<file path="src/rtl/rv32_mod_fetch_aligner_if.sv">
// Purpose: bundles the fetch-aligner redirect, memory fetch and decoder-side
// handshake signals into one interface.
//   master : the surrounding core/memory/decoder (drives redirect, memory
//            ready/response and decoder ready)
//   slave  : the fetch aligner (drives fetch requests and the instruction
//            presented to the decoder)
interface rv32_mod_fetch_aligner_if;
  logic        redirect_valid;
  logic [31:0] redirect_pc;
  logic        fetch_req_valid;
  logic [31:0] fetch_req_addr;
  logic        fetch_req_ready;
  logic        fetch_rsp_valid;
  logic [31:0] fetch_rsp_data;
  logic        fetch_rsp_error;
  logic        instr_valid;
  logic        instr_ready;
  logic [31:0] instruction;
  logic [31:0] instr_pc;
  logic        instr_is_compressed;
  logic        instr_fetch_error;

  modport master (
    output redirect_valid, redirect_pc, fetch_req_ready,
           fetch_rsp_valid, fetch_rsp_data, fetch_rsp_error, instr_ready,
    input  fetch_req_valid, fetch_req_addr, instr_valid, instruction,
           instr_pc, instr_is_compressed, instr_fetch_error
  );

  modport slave (
    input  redirect_valid, redirect_pc, fetch_req_ready,
           fetch_rsp_valid, fetch_rsp_data, fetch_rsp_error, instr_ready,
    output fetch_req_valid, fetch_req_addr, instr_valid, instruction,
           instr_pc, instr_is_compressed, instr_fetch_error
  );
endinterface

</file>
<file path="src/rtl/rv32_mod_fetch_aligner.sv">
// Purpose: rv32imc fetch aligner. Fetches aligned 32-bit words, buffers them
// as halfwords in a 4-entry FIFO and presents one naturally aligned
// instruction (16-bit zero-extended or 32-bit, possibly word-straddling) per
// decoder handshake. Handles PC redirects and fetch bus errors.
// Ports:
//   clk  - clock, all state changes on the rising edge
//   rst  - synchronous active-high reset
//   bus  - slave side of rv32_mod_fetch_aligner_if: redirect_valid/pc,
//          fetch_req_valid/addr/ready, fetch_rsp_valid/data/error,
//          instr_valid/ready, instruction, instr_pc, instr_is_compressed,
//          instr_fetch_error
module rv32_mod_fetch_aligner #(
  parameter logic [31:0] RESET_PC   = 32'h0000_0000,
  parameter int unsigned FIFO_DEPTH = 4
) (
  input logic                     clk,
  input logic                     rst,
  rv32_mod_fetch_aligner_if.slave bus
);

  localparam int unsigned XLEN  = 32;
  localparam int unsigned HW_W  = 16;
  localparam int unsigned PTR_W = 2;
  localparam int unsigned CNT_W = 3;

  typedef enum logic [1:0] {
    S_IDLE    = 2'd0,
    S_WAIT    = 2'd1,
    S_DISCARD = 2'd2,
    S_HALT    = 2'd3
  } state_t;

  state_t r_state;
  state_t w_state_nxt;

  logic [XLEN-1:0]       r_pc;
  logic [XLEN-1:0]       r_fetch_addr;
  logic                  r_skip_low;
  logic                  r_rst_d;
  logic [HW_W-1:0]       r_fifo_data [FIFO_DEPTH];
  logic [FIFO_DEPTH-1:0] r_fifo_err;
  logic [PTR_W-1:0]      r_rd_ptr;
  logic [PTR_W-1:0]      r_wr_ptr;
  logic [CNT_W-1:0]      r_count;

  logic                  w_out_en;
  logic [PTR_W-1:0]      w_rd_ptr_p1;
  logic [PTR_W-1:0]      w_wr_ptr_p1;
  logic [HW_W-1:0]       w_head;
  logic [HW_W-1:0]       w_next;
  logic                  w_head_err;
  logic                  w_next_err;
  logic                  w_single;
  logic                  w_avail;
  logic                  w_instr_valid;
  logic                  w_pop_fire;
  logic [CNT_W-1:0]      w_pop_n;
  logic [CNT_W-1:0]      w_push_n;
  logic [CNT_W-1:0]      w_free;
  logic                  w_req_valid;
  logic                  w_rsp_take;

  // Outputs held at zero in the reset cycle and the cycle after it.
  assign w_out_en    = ~(rst | r_rst_d);

  // FIFO head decode: an errored or non-11 halfword is a single-entry item.
  assign w_rd_ptr_p1 = r_rd_ptr + PTR_W'(1);
  assign w_wr_ptr_p1 = r_wr_ptr + PTR_W'(1);
  assign w_head      = r_fifo_data[r_rd_ptr];
  assign w_next      = r_fifo_data[w_rd_ptr_p1];
  assign w_head_err  = r_fifo_err[r_rd_ptr];
  assign w_next_err  = r_fifo_err[w_rd_ptr_p1];
  assign w_single    = w_head_err | (w_head[1:0] != 2'b11);
  assign w_avail     = w_single ? (r_count >= CNT_W'(1)) : (r_count >= CNT_W'(2));

  assign w_instr_valid = w_out_en & w_avail;
  assign w_pop_fire    = w_instr_valid & bus.instr_ready;
  assign w_pop_n       = w_pop_fire ? (w_single ? CNT_W'(1) : CNT_W'(2)) : CNT_W'(0);
  assign w_push_n      = w_rsp_take ? (r_skip_low ? CNT_W'(1) : CNT_W'(2)) : CNT_W'(0);
  assign w_free        = CNT_W'(FIFO_DEPTH) - r_count;

  // Fetch FSM state register.
  always_ff @(posedge clk) begin
    if (rst) r_state <= S_IDLE;
    else     r_state <= w_state_nxt;
  end

  // Fetch FSM next state, request and response-accept decode.
  always_comb begin
    w_state_nxt = r_state;
    w_req_valid = 1'b0;
    w_rsp_take  = 1'b0;
    unique case (r_state)
      S_IDLE: begin
        // A request is never issued alongside a redirect, so an accepted
        // request always has its response consumed by WAIT or DISCARD.
        w_req_valid = w_out_en & ~bus.redirect_valid & (w_free >= CNT_W'(2));
        if (w_req_valid && bus.fetch_req_ready) w_state_nxt = S_WAIT;
      end
      S_WAIT: begin
        if (bus.fetch_rsp_valid) begin
          w_rsp_take  = 1'b1;
          w_state_nxt = bus.fetch_rsp_error ? S_HALT : S_IDLE;
        end
      end
      S_DISCARD: begin
        if (bus.fetch_rsp_valid) w_state_nxt = S_IDLE;
      end
      S_HALT: begin
        w_state_nxt = S_HALT;
      end
      default: begin
        w_state_nxt = S_IDLE;
      end
    endcase
    // Redirect wins; a still-outstanding response must be dropped first,
    // including one already being discarded.
    if (bus.redirect_valid) begin
      w_rsp_take = 1'b0;
      if (((r_state == S_WAIT) || (r_state == S_DISCARD)) && !bus.fetch_rsp_valid)
        w_state_nxt = S_DISCARD;
      else
        w_state_nxt = S_IDLE;
    end
  end

  // PC, fetch address and halfword FIFO.
  always_ff @(posedge clk) begin
    r_rst_d <= rst;
    if (rst) begin
      r_pc         <= RESET_PC & ~XLEN'(1);
      r_fetch_addr <= RESET_PC & ~XLEN'(3);
      r_skip_low   <= RESET_PC[1];
      r_rd_ptr     <= '0;
      r_wr_ptr     <= '0;
      r_count      <= '0;
      r_fifo_err   <= '0;
      for (int unsigned i = 0; i < FIFO_DEPTH; i++) r_fifo_data[i] <= '0;
    end else if (bus.redirect_valid) begin
      r_pc         <= bus.redirect_pc & ~XLEN'(1);
      r_fetch_addr <= bus.redirect_pc & ~XLEN'(3);
      r_skip_low   <= bus.redirect_pc[1];
      r_rd_ptr     <= '0;
      r_wr_ptr     <= '0;
      r_count      <= '0;
    end else begin
      if (w_pop_fire) begin
        r_pc     <= r_pc + (w_single ? XLEN'(2) : XLEN'(4));
        r_rd_ptr <= r_rd_ptr + PTR_W'(w_pop_n);
      end
      if (w_rsp_take) begin
        r_fetch_addr <= r_fetch_addr + XLEN'(4);
        r_skip_low   <= 1'b0;
        if (r_skip_low) begin
          r_fifo_data[r_wr_ptr] <= bus.fetch_rsp_data[31:16];
          r_fifo_err[r_wr_ptr]  <= bus.fetch_rsp_error;
        end else begin
          r_fifo_data[r_wr_ptr]    <= bus.fetch_rsp_data[15:0];
          r_fifo_err[r_wr_ptr]     <= bus.fetch_rsp_error;
          r_fifo_data[w_wr_ptr_p1] <= bus.fetch_rsp_data[31:16];
          r_fifo_err[w_wr_ptr_p1]  <= bus.fetch_rsp_error;
        end
        r_wr_ptr <= r_wr_ptr + PTR_W'(w_push_n);
      end
      r_count <= r_count + w_push_n - w_pop_n;
    end
  end

  assign bus.fetch_req_valid     = w_req_valid;
  assign bus.fetch_req_addr      = w_out_en ? r_fetch_addr : '0;
  assign bus.instr_valid         = w_instr_valid;
  assign bus.instruction         = !w_out_en ? '0 :
                                   (w_single ? {16'h0000, w_head} : {w_next, w_head});
  assign bus.instr_pc            = w_out_en ? r_pc : '0;
  assign bus.instr_is_compressed = w_out_en & w_single;
  // A 32-bit instruction is tainted if either of its halves was errored.
  assign bus.instr_fetch_error   = w_out_en & (w_head_err | (~w_single & w_next_err));

endmodule

</file>
<file path="src/flat_wrapper.sv">
// flat-port wrapper written by rule: the top's interface ports become plain ports
module rv32_mod_fetch_aligner_flat 
#(
  parameter logic [31:0] RESET_PC   = 32'h0000_0000,
  parameter int unsigned FIFO_DEPTH = 4
)
  (clk, rst, bus_redirect_valid, bus_redirect_pc, bus_fetch_req_ready, bus_fetch_rsp_valid, bus_fetch_rsp_data, bus_fetch_rsp_error, bus_instr_ready, bus_fetch_req_valid, bus_fetch_req_addr, bus_instr_valid, bus_instruction, bus_instr_pc, bus_instr_is_compressed, bus_instr_fetch_error);
  rv32_mod_fetch_aligner_if bus_i ();
  input logic clk;
  input logic rst;
  input wire logic [$bits(bus_i.redirect_valid)-1:0] bus_redirect_valid;
  input wire logic [$bits(bus_i.redirect_pc)-1:0] bus_redirect_pc;
  input wire logic [$bits(bus_i.fetch_req_ready)-1:0] bus_fetch_req_ready;
  input wire logic [$bits(bus_i.fetch_rsp_valid)-1:0] bus_fetch_rsp_valid;
  input wire logic [$bits(bus_i.fetch_rsp_data)-1:0] bus_fetch_rsp_data;
  input wire logic [$bits(bus_i.fetch_rsp_error)-1:0] bus_fetch_rsp_error;
  input wire logic [$bits(bus_i.instr_ready)-1:0] bus_instr_ready;
  output wire logic [$bits(bus_i.fetch_req_valid)-1:0] bus_fetch_req_valid;
  output wire logic [$bits(bus_i.fetch_req_addr)-1:0] bus_fetch_req_addr;
  output wire logic [$bits(bus_i.instr_valid)-1:0] bus_instr_valid;
  output wire logic [$bits(bus_i.instruction)-1:0] bus_instruction;
  output wire logic [$bits(bus_i.instr_pc)-1:0] bus_instr_pc;
  output wire logic [$bits(bus_i.instr_is_compressed)-1:0] bus_instr_is_compressed;
  output wire logic [$bits(bus_i.instr_fetch_error)-1:0] bus_instr_fetch_error;
  assign bus_i.redirect_valid = bus_redirect_valid;
  assign bus_i.redirect_pc = bus_redirect_pc;
  assign bus_i.fetch_req_ready = bus_fetch_req_ready;
  assign bus_i.fetch_rsp_valid = bus_fetch_rsp_valid;
  assign bus_i.fetch_rsp_data = bus_fetch_rsp_data;
  assign bus_i.fetch_rsp_error = bus_fetch_rsp_error;
  assign bus_i.instr_ready = bus_instr_ready;
  assign bus_fetch_req_valid = bus_i.fetch_req_valid;
  assign bus_fetch_req_addr = bus_i.fetch_req_addr;
  assign bus_instr_valid = bus_i.instr_valid;
  assign bus_instruction = bus_i.instruction;
  assign bus_instr_pc = bus_i.instr_pc;
  assign bus_instr_is_compressed = bus_i.instr_is_compressed;
  assign bus_instr_fetch_error = bus_i.instr_fetch_error;
  rv32_mod_fetch_aligner #(.RESET_PC(RESET_PC), .FIFO_DEPTH(FIFO_DEPTH)) u_core (.clk(clk), .rst(rst), .bus(bus_i));
endmodule
</file>
<file path="config.mk">
export PLATFORM = ihp-sg13g2
export DESIGN_NAME = rv32_mod_fetch_aligner_flat
export DESIGN_NICKNAME = d
export VERILOG_FILES = /design/src/rtl/rv32_mod_fetch_aligner_if.sv /design/src/rtl/rv32_mod_fetch_aligner.sv /design/src/flat_wrapper.sv
export SDC_FILE = /design/constraint.sdc
export NUM_CORES = 1
export LEC_CHECK = 0
export BUFFER_PORTS_ARGS = -buffer_cell sg13g2_buf_2
export CORE_UTILIZATION = 30
export DETAILED_ROUTE_END_ITERATION = 12
export SLEW_MARGIN = 20
export SYNTH_ARGS = -nofsm -noshare
export SYNTH_HDL_FRONTEND = slang
export SYNTH_SLANG_ARGS = --single-unit
export TNS_END_PERCENT = 30
</file>
<file path="constraint.sdc">
create_clock -name clk -period 2.2 [get_ports clk]
set_clock_uncertainty 0.1 [all_clocks]
set_input_delay 0.22 -clock clk [delete_from_list [all_inputs] [get_ports clk]]
set_output_delay 0.22 -clock clk [all_outputs]
set_load 0.02 [all_outputs]
</file>
==> impl_metrics.env, run 1 <==
export IMPL_syn_avg_cell_area_um2=16.0
export IMPL_cts_setup_buffers=0
export IMPL_cts_clk_slew_worst_paths_ns=0.03
export IMPL_placeableCoreArea_mm2=0.0537
export IMPL_tritoncts_clock_tree="done"
export IMPL_power_report_internal_total_mw=5.94
export IMPL_hold_violations=0
export IMPL_power_net_switching_mw=1.31
export IMPL_power_density_mw_per_mm2=344
export IMPL_p_leak_nw=2150
export IMPL_metal4_capacity_usage_during_global_routing_pct=0.245
export IMPL_worst_skew_pair_late_latency_ns=0.37
export IMPL_rows=61
export IMPL_fillerInstances=3411
export IMPL_cts_buffers_inserted=49
export IMPL_detailroute_wirelength_metal4_mm=1.52
export IMPL_final_core_util_pct=39.3
export IMPL_unrepaired_setup_endpoints_after_global_routing="false"
export IMPL_groute_layer_metal3_usage_pct=11.7
export IMPL_placed_instances=1343
export IMPL_ys_warn_count=1
export IMPL_path_max_fanout=7
export IMPL_post_route_min_period_ns=2.05
export IMPL_synth_top_flop_cell="sg13g2_dfrbpq_1"
export IMPL_grt_start_max_net_pins=17
export IMPL_gp_routability_congestion=0.489
export IMPL_fanout_violations=1
export IMPL_num_io_pins=171
export IMPL_finalWorstSetupSlack_ns=0.145
export IMPL_die_width_um=268
export IMPL_netlist_instances=1017
export IMPL_final_slew_violations=0
export IMPL_route_metal3_wl_mm=17.8
export IMPL_total_power_mw=7.26
export IMPL_netlist_top_cells_area="sg13g2_dfrbpq_1 43%, sg13g2_mux4_1 7.9%, sg13g2_and2_1 7.3%"
export IMPL_setup_slack_placement_ns=0.277
export IMPL_dpl_cell_area_mm2=0.0188
export IMPL_maxCapViolCount=0
export IMPL_timing_critical_path_from_type="flip-flop"
export IMPL_vias=8595
export IMPL_detailed_router_iteration_count_before_antenna_repair=4
export IMPL_switching_share_pct=18.1
export IMPL_antennaDiodeCount=0
export IMPL_drc=0
export IMPL_synth_seq_area_share_pct=42.7
export IMPL_metal2Wirelength_mm=21.7
export IMPL_period_share_pct=93.4
export IMPL_max_slew_margin_pct=80.1
export IMPL_worst_hold_path_type="input pin to flip-flop"
export IMPL_wire_length_of_the_first_global_routing_pass_mm=62.3
export IMPL_grt_use_metal2_pct=18.4
export IMPL_criticalPathCategory="flip-flop to primary output"
export IMPL_well_tap_count=0
export IMPL_worst_hold_slack_ns=0.0320
export IMPL_synth_top_cells_by_count="142 x sg13g2_dfrbpq_1, 132 x sg13g2_and2_1, 115 x sg13g2_nand2_1"
export IMPL_tns_ns=0
export IMPL_nNetsFinal=1509
export IMPL_dr_first_iter_drc_count=462
export IMPL_synth_top_area_share_pct=42.7
export IMPL_cts_root_buf="sg13g2_buf_8"
export IMPL_result_of_the_run="complete, but fails checks"
export IMPL_dpl_hpwl_mm=32.3
export IMPL_pwr_share_seq_pct=50.1
export IMPL_final_instance_count_excl_fill=1450
export IMPL_cts_buffer_depth=3
export IMPL_post_synth_top_count_cell="sg13g2_dfrbpq_1"
export IMPL_synth_cell_area_mm2=0.0163
export IMPL_grtUsageTotal_pct=7.42
export IMPL_critPathCaptureType="primary output"
export IMPL_via_count_of_the_first_global_routing_pass=8755
export IMPL_post_drt_wl_per_cell_um=28.3
export IMPL_overflow=0
export IMPL_cts_num_sinks=142
export IMPL_critical_path_arrival_ns=1.73
export IMPL_area_growth_synth_to_final_pct=29.3
export IMPL_comb_power_share_pct=6.0
export IMPL_postRouteAntennaNets=0
export IMPL_cts_htree_levels=5
export IMPL_synth_top_area_cell="sg13g2_dfrbpq_1"
export IMPL_fmaxAchievable_mhz=487
export IMPL_final_setup_viol_count=0
export IMPL_avgViaCountPerCell=5.93
export IMPL_power_clock_fraction_pct=43.9
export IMPL_yosysUniqueCellTypes=37
export IMPL_setup_reg_to_reg_worst_slack_ns=0.27
export IMPL_antenna_found_initial=0
export IMPL_routed_wirelength_mm=41.0
export IMPL_design_die_area_mm2=0.0719
export IMPL_gr_max_usage_layer="Metal2"
export IMPL_synth_seq_cells=142
export IMPL_worst_ir_drop_vdd_uv=9320
export IMPL_final_area_mm2=0.0211
export IMPL_die_height_um=268
export IMPL_critical_path_required_ns=1.88
export IMPL_failed_checks="max-fanout violations"
export IMPL_worst_slew_pin_slew_ns=0.498
export IMPL_floorplan_initialDensity_pct=30.4
export IMPL_port_buffers=166
export IMPL_fraction_of_layout_instances_using_a_drive_strength_above_1_pct=16.7
-- cells by family (layout without fill, tap and decap cells) --
kind of cell    Yosys count  in the layout  share of synthesized area [%]
simple gates            439            439                           23.7
xor+xnor                 60             60                           5.34
other cells               2            145                         0.0890
buf+inv                 113            403                           6.17
flops                   142            142                           42.7
mux                      39             39                           8.50
compound gates          222            222                           13.5
-- critical path, cell delays in order (launching register included) --
cell and delay (ns):
sg13g2_dfrbpq_1 0.24, sg13g2_mux4_1 0.30, sg13g2_nand3b_1 0.10, sg13g2_buf_2 0.11, sg13g2_buf_1 0.14, sg13g2_buf_2 0.15
sg13g2_a21oi_1 0.09, sg13g2_nor2_2 0.09, sg13g2_buf_2 0.12
-- metal layers --
layer,vias up,part of all wire (%)
Metal1,4381,-
Metal2,3957,53
Metal3,257,43
Metal4,0,3.7
Metal5,-,0
-- flip-flops by register name (all words and copies together), names as in the netlist, named ones only --
register             flops
u_core.r_rd_ptr          2
u_core.r_count           3
u_core.r_rst_d           1
u_core.r_fifo_data      64
u_core.r_skip_low        1
u_core.r_fetch_addr     30
u_core.r_pc             31
u_core.r_fifo_err        4
u_core.r_state           2
u_core.r_wr_ptr          2
-- cells in the final DEF, fill, tap and decap left out, drive strengths merged, types with 6 or more instances in the layout --
cell and instances:
a21o 20, a21oi 105, a22oi 50, and2 132, and3 11, and4 6
buf 325, dfrbpq 142, dlygate4sd3 44, inv 34, mux4 34, nand2 116
nand2b 7, nand3 24, nand4 20, nor2 62, nor2b 9, nor3 35
nor4 7, o21ai 43, tiehi 142, xnor2 32, xor2 28
-- power groups by stage --
| stage | clock network [mW] | logic, mW | registers, mW |
|---|---|---|---|
| 6_report | 3.18 | 0.439 | 3.64 |
| 5_1_grt | 3.34 | 0.488 | 3.64 |
| 4_1_cts | 3.21 | 0.434 | 3.63 |
| 3_5_place_dp | 0 | 0.385 | 3.66 |
| 3_3_place_gp | 0 | 0.381 | 3.66 |
| 2_1_floorplan | 0 | 0.236 | 3.64 |
-- cell type report --
type	count	area (um2)	area share (%)
multi-input combinational	760	8330	39.5
timing repair buffer	320	3060	14.5
sequential	142	6960	33.0
clock buffer	49	1500	7.13
tie	145	1050	4.99
inverter	20	109	0.516
clock inverter	14	76.2	0.361
-- worst paths after layout --
kind | startpoint | end | cells past startpoint
worst max register to register | u_core.r_state[0]$_SDFFE_PP0P_ | u_core.r_fifo_data[3][2]$_DFFE_PP_ | 7
worst max-delay path | flip-flop | bus_instr_valid | 8
worst min-delay path | bus_redirect_pc[8] | u_core.r_pc[8]$_SDFFE_PP0P_ | 3
worst min register to register | u_core.r_fifo_data[1][13]$_DFFE_PP_ | u_core.r_fifo_data[1][13]$_DFFE_PP_ | 2
-- repair_timing --
action                                  CTS  global route
gates resized for setup                   0             7
endpoints found under the setup margin    0            18
endpoints found under the hold margin    87             1
hold buffers                             43             1
No activity file was read; power rests on OpenSTA's default activity.
==> run 2: changes to the inputs <==
PLACE_DENSITY = 0.44   (was not set)
==> impl_metrics.env, run 2 (synthesized netlist as in run 1, its figures left out) <==
export IMPL_critPathCaptureType="primary output"
export IMPL_floorplan_initialDensity_pct=30.4
export IMPL_final_core_util_pct=39.1
export IMPL_post_drt_wl_per_cell_um=29.5
export IMPL_well_tap_count=0
export IMPL_criticalPathCategory="flip-flop to primary output"
export IMPL_post_route_min_period_ns=2.04
export IMPL_cts_root_buf="sg13g2_buf_8"
export IMPL_grt_start_max_net_pins=17
export IMPL_worst_slew_pin_slew_ns=0.343
export IMPL_wire_length_of_the_first_global_routing_pass_mm=65.2
export IMPL_failed_checks="max-fanout violations"
export IMPL_hold_violations=0
export IMPL_tritoncts_clock_tree="done"
export IMPL_fanout_violations=1
export IMPL_result_of_the_run="complete, but fails checks"
export IMPL_final_slew_violations=0
export IMPL_maxCapViolCount=0
export IMPL_p_leak_nw=2140
export IMPL_fillerInstances=3475
export IMPL_critical_path_arrival_ns=1.72
export IMPL_r2r_worst_path_cells=6
export IMPL_final_setup_viol_count=0
export IMPL_worst_skew_pair_late_latency_ns=0.37
export IMPL_largest_registers_in_the_final_layout="u_core.r_fifo_data: 64 flops, u_core.r_pc: 31 flops, u_core.r_fetch_addr: 30 flops"
export IMPL_tns_ns=0
export IMPL_period_share_pct=93.0
export IMPL_rows=61
export IMPL_drc=0
export IMPL_avgViaCountPerCell=5.67
export IMPL_worst_hold_path_type="input pin to flip-flop"
export IMPL_antennaDiodeCount=0
export IMPL_area_growth_synth_to_final_pct=28.7
export IMPL_layout_common_cells="180 x sg13g2_buf_2, 142 x sg13g2_tiehi, 141 x sg13g2_dfrbpq_1"
export IMPL_overflow=0
export IMPL_power_density_mw_per_mm2=345
export IMPL_nNetsFinal=1503
export IMPL_die_height_um=268
export IMPL_timing_critical_path_from_type="flip-flop"
export IMPL_dpl_hpwl_mm=33.9
export IMPL_gp_routability_congestion=0.509
export IMPL_fraction_of_layout_instances_using_a_drive_strength_above_1_pct=16.8
export IMPL_dr_first_iter_drc_count=360
export IMPL_route_metal3_wl_mm=20.4
export IMPL_registers_top_by_ff_count="u_core.r_fifo_data"
export IMPL_vias=8182
export IMPL_routed_wirelength_mm=42.6
export IMPL_detailroute_wirelength_metal4_um=344
export IMPL_largest_register_ffs=64
export IMPL_worst_hold_slack_ns=0.0205
export IMPL_num_io_pins=171
export IMPL_metal2Wirelength_mm=21.9
export IMPL_postRouteAntennaNets=0
export IMPL_design_die_area_mm2=0.0719
export IMPL_max_slew_margin_pct=86.3
export IMPL_commonest_non_fill_non_tap_cell_in_the_layout="sg13g2_buf_2"
export IMPL_fmaxAchievable_mhz=489
export IMPL_cts_buffers_inserted=49
export IMPL_placeableCoreArea_mm2=0.0537
export IMPL_die_width_um=268
export IMPL_cts_num_sinks=142
export IMPL_grtUsageTotal_pct=7.86
export IMPL_cts_clk_slew_worst_paths_ns=0.03
export IMPL_port_buffers=166
export IMPL_detailed_router_iteration_count_before_antenna_repair=5
export IMPL_holdPathStages=3
export IMPL_cts_buffer_depth=3
export IMPL_antenna_found_initial=0
export IMPL_via_count_of_the_first_global_routing_pass=8994
export IMPL_unrepaired_setup_endpoints_after_global_routing="false"
export IMPL_worst_ir_drop_vdd_uv=6920
export IMPL_path_max_fanout=7
export IMPL_critical_path_required_ns=1.88
export IMPL_cts_htree_levels=5
run 2: metrics by stage:
| step | setup WS (ns) | instance area [um2] | power (mW) | instances |
|---|---|---|---|---|
| after floorplan | 0.630 | 17300 | 3.88 | 1160 |
| after global placement | 0.218 | 18800 | 4.05 | 1341 |
| after detailed placement | 0.225 | 18800 | 4.06 | 1341 |
| after CTS | 0.0701 | 21000 | 7.29 | 1444 |
| after global routing | 0.0196 | 21000 | 7.48 | 1444 |
| final | 0.155 | 21000 | 7.24 | 1444 |
run 2: timing repair:
| action | in CTS | in global routing |
|---|---|---|
| gates resized for setup | 3 | 2 |
| hold buffers | 38 | 0 |
| endpoints found under the setup margin | 15 | 2 |
| pin swaps | 1 | 0 |
| setup buffers | 2 | 0 |
| endpoints found under the hold margin | 78 | 0 |
run 2: power breakdown:
group,internal (mW),switching [mW],total [mW]
clock network,2.17,0.994,3.17
registers,3.58,0.0533,3.64
logic,0.180,0.251,0.431
run 2: path summary, 6_finish.rpt:
check	startpoint	end	slack [ns]
hold / removal	bus_redirect_pc[3]	u_core.r_fetch_addr[3]$_SDFFE_PP0P_	0.02
setup / recovery	flip-flop	bus_instr_valid	0.16
hold reg to reg	u_core.r_fifo_data[1][4]$_DFFE_PP_	u_core.r_fifo_data[1][4]$_DFFE_PP_	0.19
setup reg to reg	u_core.r_state[0]$_SDFFE_PP0P_	u_core.r_fetch_addr[27]$_SDFFE_PP0P_	0.31
run 2: worst max-delay path, stage by stage (launching register included):
cell             delay [ns]
sg13g2_dfrbpq_2        0.27
sg13g2_mux4_1          0.30
sg13g2_nand3b_1        0.09
sg13g2_buf_1           0.08
sg13g2_buf_1           0.16
sg13g2_buf_1           0.15
sg13g2_a21oi_1         0.08
sg13g2_nor2_1          0.11
sg13g2_buf_2           0.13
run 2: layout make-up:
type	count	area, um2	share of cell area, %
tie cells	145	1050	5.02
clock buffers	49	1500	7.17
clock inverters	14	76.2	0.363
repair buffers	314	2960	14.1
inverters	20	109	0.519
multi-input cells	760	8330	39.7
flip-flops and latches	142	6960	33.2
run 2: layer usage:
metal,GRT usage (%),share of wire [%],up-vias
Metal2,18.2,51,3747
Metal3,13.6,48,65
Metal4,0,0.81,0
Metal5,0,0,-
Metal1,-,-,4370
